### src/rtl/packer_arbiter.sv
// packer_arbiter
// Round-robin owner of the shared 8-bit-in / 32-bit-out byte packer. One
// requester is granted for a whole packed word, so bytes from different
// sources never interleave inside a word. Downstream FIFO backpressure
// freezes the word. A requester that goes quiet mid-word for STALL_MAX
// cycles has the rest of its word padded with PAD_BYTE.
//
// Ports
//   clk        : single clock, rising edge
//   rst        : asynchronous active-high reset (also resets the packer)
//   req_valid  : per-requester byte available
//   req_data   : requester i byte at bits [8i+7:8i]
//   req_ready  : byte from requester i accepted this cycle (combinational)
//   fifo_full  : downstream FIFO full, no new byte is issued
//   valid_in   : registered byte strobe to the packer
//   data_in    : registered byte to the packer
//   grant_id   : current word owner, meaningful while busy
//   busy       : a word is in progress (BURST or PAD)
//   word_done  : one-cycle pulse alongside the last byte of a word
//   stall_err  : sticky flag, set when padding occurs, cleared by rst only
module packer_arbiter #(
    parameter int          NUM_REQ        = 4,
    parameter int          BYTES_PER_WORD = 4,
    parameter int          STALL_MAX      = 16,
    parameter logic [7:0]  PAD_BYTE       = 8'h00
) (
    input  logic                        clk,
    input  logic                        rst,
    input  logic [NUM_REQ-1:0]          req_valid,
    input  logic [NUM_REQ*8-1:0]        req_data,
    output logic [NUM_REQ-1:0]          req_ready,
    input  logic                        fifo_full,
    output logic                        valid_in,
    output logic [7:0]                  data_in,
    output logic [$clog2(NUM_REQ)-1:0]  grant_id,
    output logic                        busy,
    output logic                        word_done,
    output logic                        stall_err
);

    localparam int GW = $clog2(NUM_REQ);
    localparam int BW = (BYTES_PER_WORD > 1) ? $clog2(BYTES_PER_WORD) : 1;
    localparam int SW = $clog2(STALL_MAX + 1);

    localparam logic [BW-1:0] LAST_BYTE  = BW'(BYTES_PER_WORD - 1);
    localparam logic [SW-1:0] STALL_LAST = SW'(STALL_MAX - 1);
    localparam logic [SW-1:0] STALL_TOP  = SW'(STALL_MAX);
    localparam logic [GW-1:0] LAST_REQ   = GW'(NUM_REQ - 1);

    typedef enum logic [1:0] {
        ST_IDLE  = 2'd0,
        ST_BURST = 2'd1,
        ST_PAD   = 2'd2
    } state_t;

    state_t          r_state;
    logic [GW-1:0]   r_grant;
    logic [GW-1:0]   r_last_grant;
    logic [BW-1:0]   r_bcnt;
    logic [SW-1:0]   r_stall_cnt;
    logic            r_valid_in;
    logic [7:0]      r_data_in;
    logic            r_word_done;
    logic            r_stall_err;

    state_t          w_state_nxt;
    logic [GW-1:0]   w_grant_nxt;
    logic [GW-1:0]   w_last_nxt;
    logic [BW-1:0]   w_bcnt_nxt;
    logic [SW-1:0]   w_stall_nxt;
    logic            w_valid_nxt;
    logic [7:0]      w_data_nxt;
    logic            w_wd_nxt;
    logic            w_err_nxt;

    logic            w_found;
    logic [GW-1:0]   w_pick;
    int              w_idx;
    logic            w_gvalid;
    logic [7:0]      w_byte;
    logic            w_xfer;

    // Round-robin search: first valid requester starting after the last owner.
    always_comb begin
        w_found = 1'b0;
        w_pick  = '0;
        w_idx   = 0;
        for (int k = 1; k <= NUM_REQ; k++) begin
            w_idx = (int'(r_last_grant) + k) % NUM_REQ;
            if (!w_found && req_valid[GW'(w_idx)]) begin
                w_found = 1'b1;
                w_pick  = GW'(w_idx);
            end else begin
                w_pick  = w_pick;
            end
        end
    end

    // Mux the owner's valid and byte out of the flat request buses.
    always_comb begin
        w_gvalid = 1'b0;
        w_byte   = 8'h00;
        for (int i = 0; i < NUM_REQ; i++) begin
            w_gvalid = w_gvalid | ((r_grant == GW'(i)) & req_valid[i]);
            w_byte   = w_byte | ({8{r_grant == GW'(i)}} & req_data[8*i +: 8]);
        end
    end

    // A byte moves only from the owner, only in BURST, and only when the FIFO has room.
    assign w_xfer = (r_state == ST_BURST) & w_gvalid & ~fifo_full;

    // Ready is one-hot on the owner when a transfer happens, zero otherwise.
    always_comb begin
        req_ready = '0;
        for (int i = 0; i < NUM_REQ; i++) begin
            req_ready[i] = (r_grant == GW'(i)) & w_xfer;
        end
    end

    // Next-state and next-output logic of the word FSM.
    always_comb begin
        w_state_nxt = r_state;
        w_grant_nxt = r_grant;
        w_last_nxt  = r_last_grant;
        w_bcnt_nxt  = r_bcnt;
        w_stall_nxt = r_stall_cnt;
        w_valid_nxt = 1'b0;
        w_data_nxt  = r_data_in;
        w_wd_nxt    = 1'b0;
        w_err_nxt   = r_stall_err;
        case (r_state)
            ST_IDLE: begin
                w_bcnt_nxt  = '0;
                w_stall_nxt = '0;
                if (w_found) begin
                    w_grant_nxt = w_pick;
                    w_state_nxt = ST_BURST;
                end else begin
                    w_state_nxt = ST_IDLE;
                end
            end
            ST_BURST: begin
                if (w_xfer) begin
                    w_valid_nxt = 1'b1;
                    w_data_nxt  = w_byte;
                    w_stall_nxt = '0;
                    if (r_bcnt == LAST_BYTE) begin
                        w_wd_nxt    = 1'b1;
                        w_last_nxt  = r_grant;
                        w_bcnt_nxt  = '0;
                        w_state_nxt = ST_IDLE;
                    end else begin
                        w_bcnt_nxt  = r_bcnt + BW'(1);
                    end
                end else if (!fifo_full) begin
                    // Idle owner with room downstream counts as a stall; the
                    // cycle that would make the count reach STALL_MAX enters PAD.
                    if (r_stall_cnt >= STALL_LAST) begin
                        w_stall_nxt = STALL_TOP;
                        w_err_nxt   = 1'b1;
                        w_state_nxt = ST_PAD;
                    end else begin
                        w_stall_nxt = r_stall_cnt + SW'(1);
                    end
                end else begin
                    // Backpressure is not a stall: hold the count.
                    w_stall_nxt = r_stall_cnt;
                end
            end
            ST_PAD: begin
                if (!fifo_full) begin
                    w_valid_nxt = 1'b1;
                    w_data_nxt  = PAD_BYTE;
                    if (r_bcnt == LAST_BYTE) begin
                        w_wd_nxt    = 1'b1;
                        w_last_nxt  = r_grant;
                        w_bcnt_nxt  = '0;
                        w_stall_nxt = '0;
                        w_state_nxt = ST_IDLE;
                    end else begin
                        w_bcnt_nxt  = r_bcnt + BW'(1);
                    end
                end else begin
                    w_bcnt_nxt = r_bcnt;
                end
            end
            default: begin
                w_state_nxt = ST_IDLE;
            end
        endcase
    end

    // State and output registers; async reset abandons any partial word.
    always_ff @(posedge clk or posedge rst) begin
        if (rst) begin
            r_state      <= ST_IDLE;
            r_grant      <= '0;
            r_last_grant <= LAST_REQ;
            r_bcnt       <= '0;
            r_stall_cnt  <= '0;
            r_valid_in   <= 1'b0;
            r_data_in    <= 8'h00;
            r_word_done  <= 1'b0;
            r_stall_err  <= 1'b0;
        end else begin
            r_state      <= w_state_nxt;
            r_grant      <= w_grant_nxt;
            r_last_grant <= w_last_nxt;
            r_bcnt       <= w_bcnt_nxt;
            r_stall_cnt  <= w_stall_nxt;
            r_valid_in   <= w_valid_nxt;
            r_data_in    <= w_data_nxt;
            r_word_done  <= w_wd_nxt;
            r_stall_err  <= w_err_nxt;
        end
    end

    assign valid_in  = r_valid_in;
    assign data_in   = r_data_in;
    assign grant_id  = r_grant;
    assign busy      = (r_state != ST_IDLE);
    assign word_done = r_word_done;
    assign stall_err = r_stall_err;

endmodule
### config.mk
export PLATFORM = asap7
export DESIGN_NAME = packer_arbiter
export DESIGN_NICKNAME = d
export VERILOG_FILES = /design/src/rtl/packer_arbiter.sv
export SDC_FILE = /design/constraint.sdc
export NUM_CORES = 1
export LEC_CHECK = 0
export BUFFER_PORTS_ARGS = -buffer_cell BUFx2_ASAP7_75t_R
export CAP_MARGIN = 20
export CORE_UTILIZATION = 46
export CORNER = BC
export DETAILED_ROUTE_END_ITERATION = 6
export GPL_TIMING_DRIVEN = 0
export PLACE_DENSITY = 0.72
export SYNTH_ARGS = -nofsm -noshare
export SYNTH_HDL_FRONTEND = slang
export SYNTH_SLANG_ARGS = --single-unit
### constraint.sdc
# times in ps, capacitances in fF
create_clock -name clk -period 240 [get_ports clk]
set_input_delay 12 -clock clk [delete_from_list [all_inputs] [get_ports clk]]
set_output_delay 12 -clock clk [all_outputs]
set_load 2 [all_outputs]
==> flow_metrics.py <==
metrics = {
    "status": {
        "outcome": "completed",
    },
    "global_routing": {
        "globalRouteOverflowTotal": 0,
        "grt_pass1_vias": 2217,
        "grtUsageTotal": 0.0774,
        "grt_pass1_wl_um": 967,
        "grt_start_max_net_pins": 25,
    },
    "die": {
        "io-pin-count": 57,
        "dieArea_sq_um": 94.4,
        "core_sq_um": 58.0,
        "rows": 28,
        "chipHeight_um": 9.72,
        "die_x_um": 9.72,
        "start_util": 0.472,
    },
    "worst_setup_path": {
        "crit_path_end_kind": "output port",
        "r2r_start": "grant_id[1]",
        "r2r-end": "data_in[4]",
        "crit_fanout": 10,
        "worstPathArrival_ps": 221,
        "reg2reg_depth": 5,
        "crit_type": "reg -> out",
        "worstPathRequired_ps": 228,
        "reg2reg_slack_ps": 37,
        "cp-start-kind": "flop",
    },
    "cells_and_area": {
        "area_delta_synth_final_pct": 27.0,
        "finalNetCount": 348,
        "drive_above_1_share": 0.468,
        "diodes": 0,
        "multi_input_area_sq_um": 15.1,
        "regArea_sq_um": 9.10,
        "fill_cells": 338,
        "post-route-util": 0.600,
    },
    "yosys": {
        "synth_top_cells_by_count": "39 x INVx1, 24 x DFFASRHQNx1, 16 x AND2x2, 15 x AO21x1, 15 x NAND2x1",
        "synth_seq_cells": 24,
        "yosysMostFrequentCell": "INVx1",
        "synth_area_leaders": "DFFASRHQNx1 33%, INVx1 6.2%, AND2x2 5.1%, OA211x2 5.1%, AO21x1 4.8%",
        "yosysSeqAreaShare": 0.332,
        "synth_top_area_frac": 0.332,
        "synthArstFlopShare": 1.00,
        "syn_area_sq_um": 27.4,
        "ys_warn_count": 1,
        "synth_top_cell_by_area": "DFFASRHQNx1",
        "avgSynthCellArea_sq_um": 0.123,
        "ys_types": 33,
        "ys.flop_type": "DFFASRHQNx1",
        "syn_inst": 222,
    },
    "drt": {
        "wl_m2_um": 235,
        "wl_m3_um": 275,
        "top_layer_used": "M5",
        "vias_per_cell": 6.30,
        "first_iter_violations": 61,
        "wl_per_cell_um": 1.61,
        "wl_m4_um": 40,
        "drc": 0,
        "ant_nets": 0,
        "routed_wl_um": 587,
        "dr_total_vias": 2295,
        "firstDrtPassIters": 4,
    },
    "power_and_ir_drop": {
        "clockPowerShare": 0.080,
        "power_density_nw_per_um2": 29600,
        "p_int_w": 0.000612,
        "p_comb_frac": 0.667,
        "switching_share": 0.406,
        "ir_drop_mv": 6.30,
        "seqPwrFrac": 0.254,
        "power_leakage_nw": 18.2,
        "p_sw_w": 0.000419,
    },
    "timing": {
        "grt_setup_unrepaired": "false",
        "fin_tns_setup_ps": 0,
        "setup_viol": 0,
        "finalHoldViolCount": 0,
        "period_minus_slack_ps": 233,
        "fin_crit_sh": 0.970,
        "clock_skew_ps": 3.77,
        "slew_violations": 0,
        "slew_headroom": 0.514,
        "tightest_slew_ps": 155,
        "fmax_mhz": 4290,
    },
    "cts": {
        "clkTransAtPathRegs_ps": 31,
        "cts_tree": "built",
        "clk_latency_ps": 37,
        "cts_buffer_depth": 2,
        "cts.sinks": 24,
        "cts_buffers": 3,
        "root_buffer": "BUFx2",
        "h-tree-depth": 1,
    },
    "placed_design": {
        "place_hpwl_um": 452,
        "numPortBuffers": 54,
        "place.gp.congestion": 0.518,
    },
    "worst_hold_path": {
        "hold_path.class": "in -> reg",
        "min_to": "r_bcnt[0]",
        "hold_depth": 4,
        "worstHoldStart": "fifo_full",
    },
    "run": {
        "drv_cap": 0,
    },
}
[per-layer routing]
| metal | track usage | vias up |
|---|---|---|
| M7 | 0 | - |
| M6 | 0 | 0 |
| M5 | 0.0343 | 0 |
| M4 | 0.0164 | 39 |
| M3 | 0.150 | 112 |
| M2 | 0.178 | 1238 |
| M1 | - | 906 |
[per-stage QoR]
step | hold WS (ps) | setup slack (ps) | cell area (sq um) | instances | power [W]
2_1_floorplan | 32.3 | 66.3 | 28.4 | 245 | 0.000816
3_3_place_gp | 38.7 | 49.9 | 34.0 | 355 | 0.000932
3_5_place_dp | 39.2 | 48.7 | 34.0 | 355 | 0.000935
4_1_cts | 7.22 | 4.25 | 34.4 | 360 | 0.00102
5_1_grt | 6.86 | 0.00143 | 34.8 | 364 | 0.00107
6_report | 7.75 | 7.10 | 34.8 | 364 | 0.00103
[layout make-up]
cell class                 instances  share of cell area
sequential                        24               0.262
inverter                          44              0.0587
tap                               56              0.0470
timing repair buffer              59               0.125
clock buffer                       4              0.0113
multi-input combinational        140               0.435
tie                               24              0.0302
buffer                            13              0.0310
[worst max path at each step]
stage / from / endpoint / slack, ps / cells past startpoint
after floorplan: grant_id[1] / data_in[0] / 66 / 4
after global placement: grant_id[1] / req_ready[1] / 50 / 6
after detailed placement: grant_id[1] / req_ready[3] / 49 / 6
after CTS: grant_id[1] / req_ready[3] / 4 / 6
after global routing: grant_id[1] / req_ready[1] / 0.001 / 6
final: grant_id[1] / req_ready[3] / 7 / 6
[power groups by stage]
stage	sequential [W]	clock [W]	combinational, W
finish	0.000261	0.0000820	0.000688
global route	0.000265	0.0000867	0.000720
CTS	0.000265	0.0000839	0.000667
detailed placement	0.000270	0	0.000665
global placement	0.000270	0	0.000663
floorplan	0.000264	0	0.000552
[state kept, by name, summed over array words and instances (netlist names)]
name	cells
data_in	8
r_stall_cnt	5
grant_id	2
r_bcnt	2
r_last_grant	2
r_state	2
stall_err	1
valid_in	1
word_done	1
[cells by family after synthesis]
group                  share of synthesized area
buffers and inverters                      0.114
AO/OA/AOI/OAI                              0.277
AND/OR/NAND/NOR                            0.275
other                                    0.00160
flip-flops                                 0.332
[critical path, cell delays in order (launching register included)]
cell and delay, ps:
DFFASRHQNx1 56, INVx2 17, AO211x2 29, AND3x1 24, BUFx3 21, AND3x1 19
BUFx2 15
[cell usage in the layout, fill, tap and decap left out, types with 4 or more instances in the layout]
master / n
NAND2x1: 15
AO32x2: 8
AND4x1: 7
BUFx3: 10
DFFASRHQNx1: 24
TIEHIx1: 24
AND2x2: 16
OR2x2: 12
AO21x1: 15
INVx1: 39
AND3x1: 9
OR3x1: 9
OA211x2: 12
NOR2x1: 6
BUFx2: 64
OA21x2: 4
OR4x1: 5
[what timing repair did]
action	CTS	global route
hold endpoints to repair	1	0
gates resized for setup	0	0
setup endpoints to repair	0	4
hold buffers	1	0
setup buffers	0	4
Power figures use the tool's default switching activity.
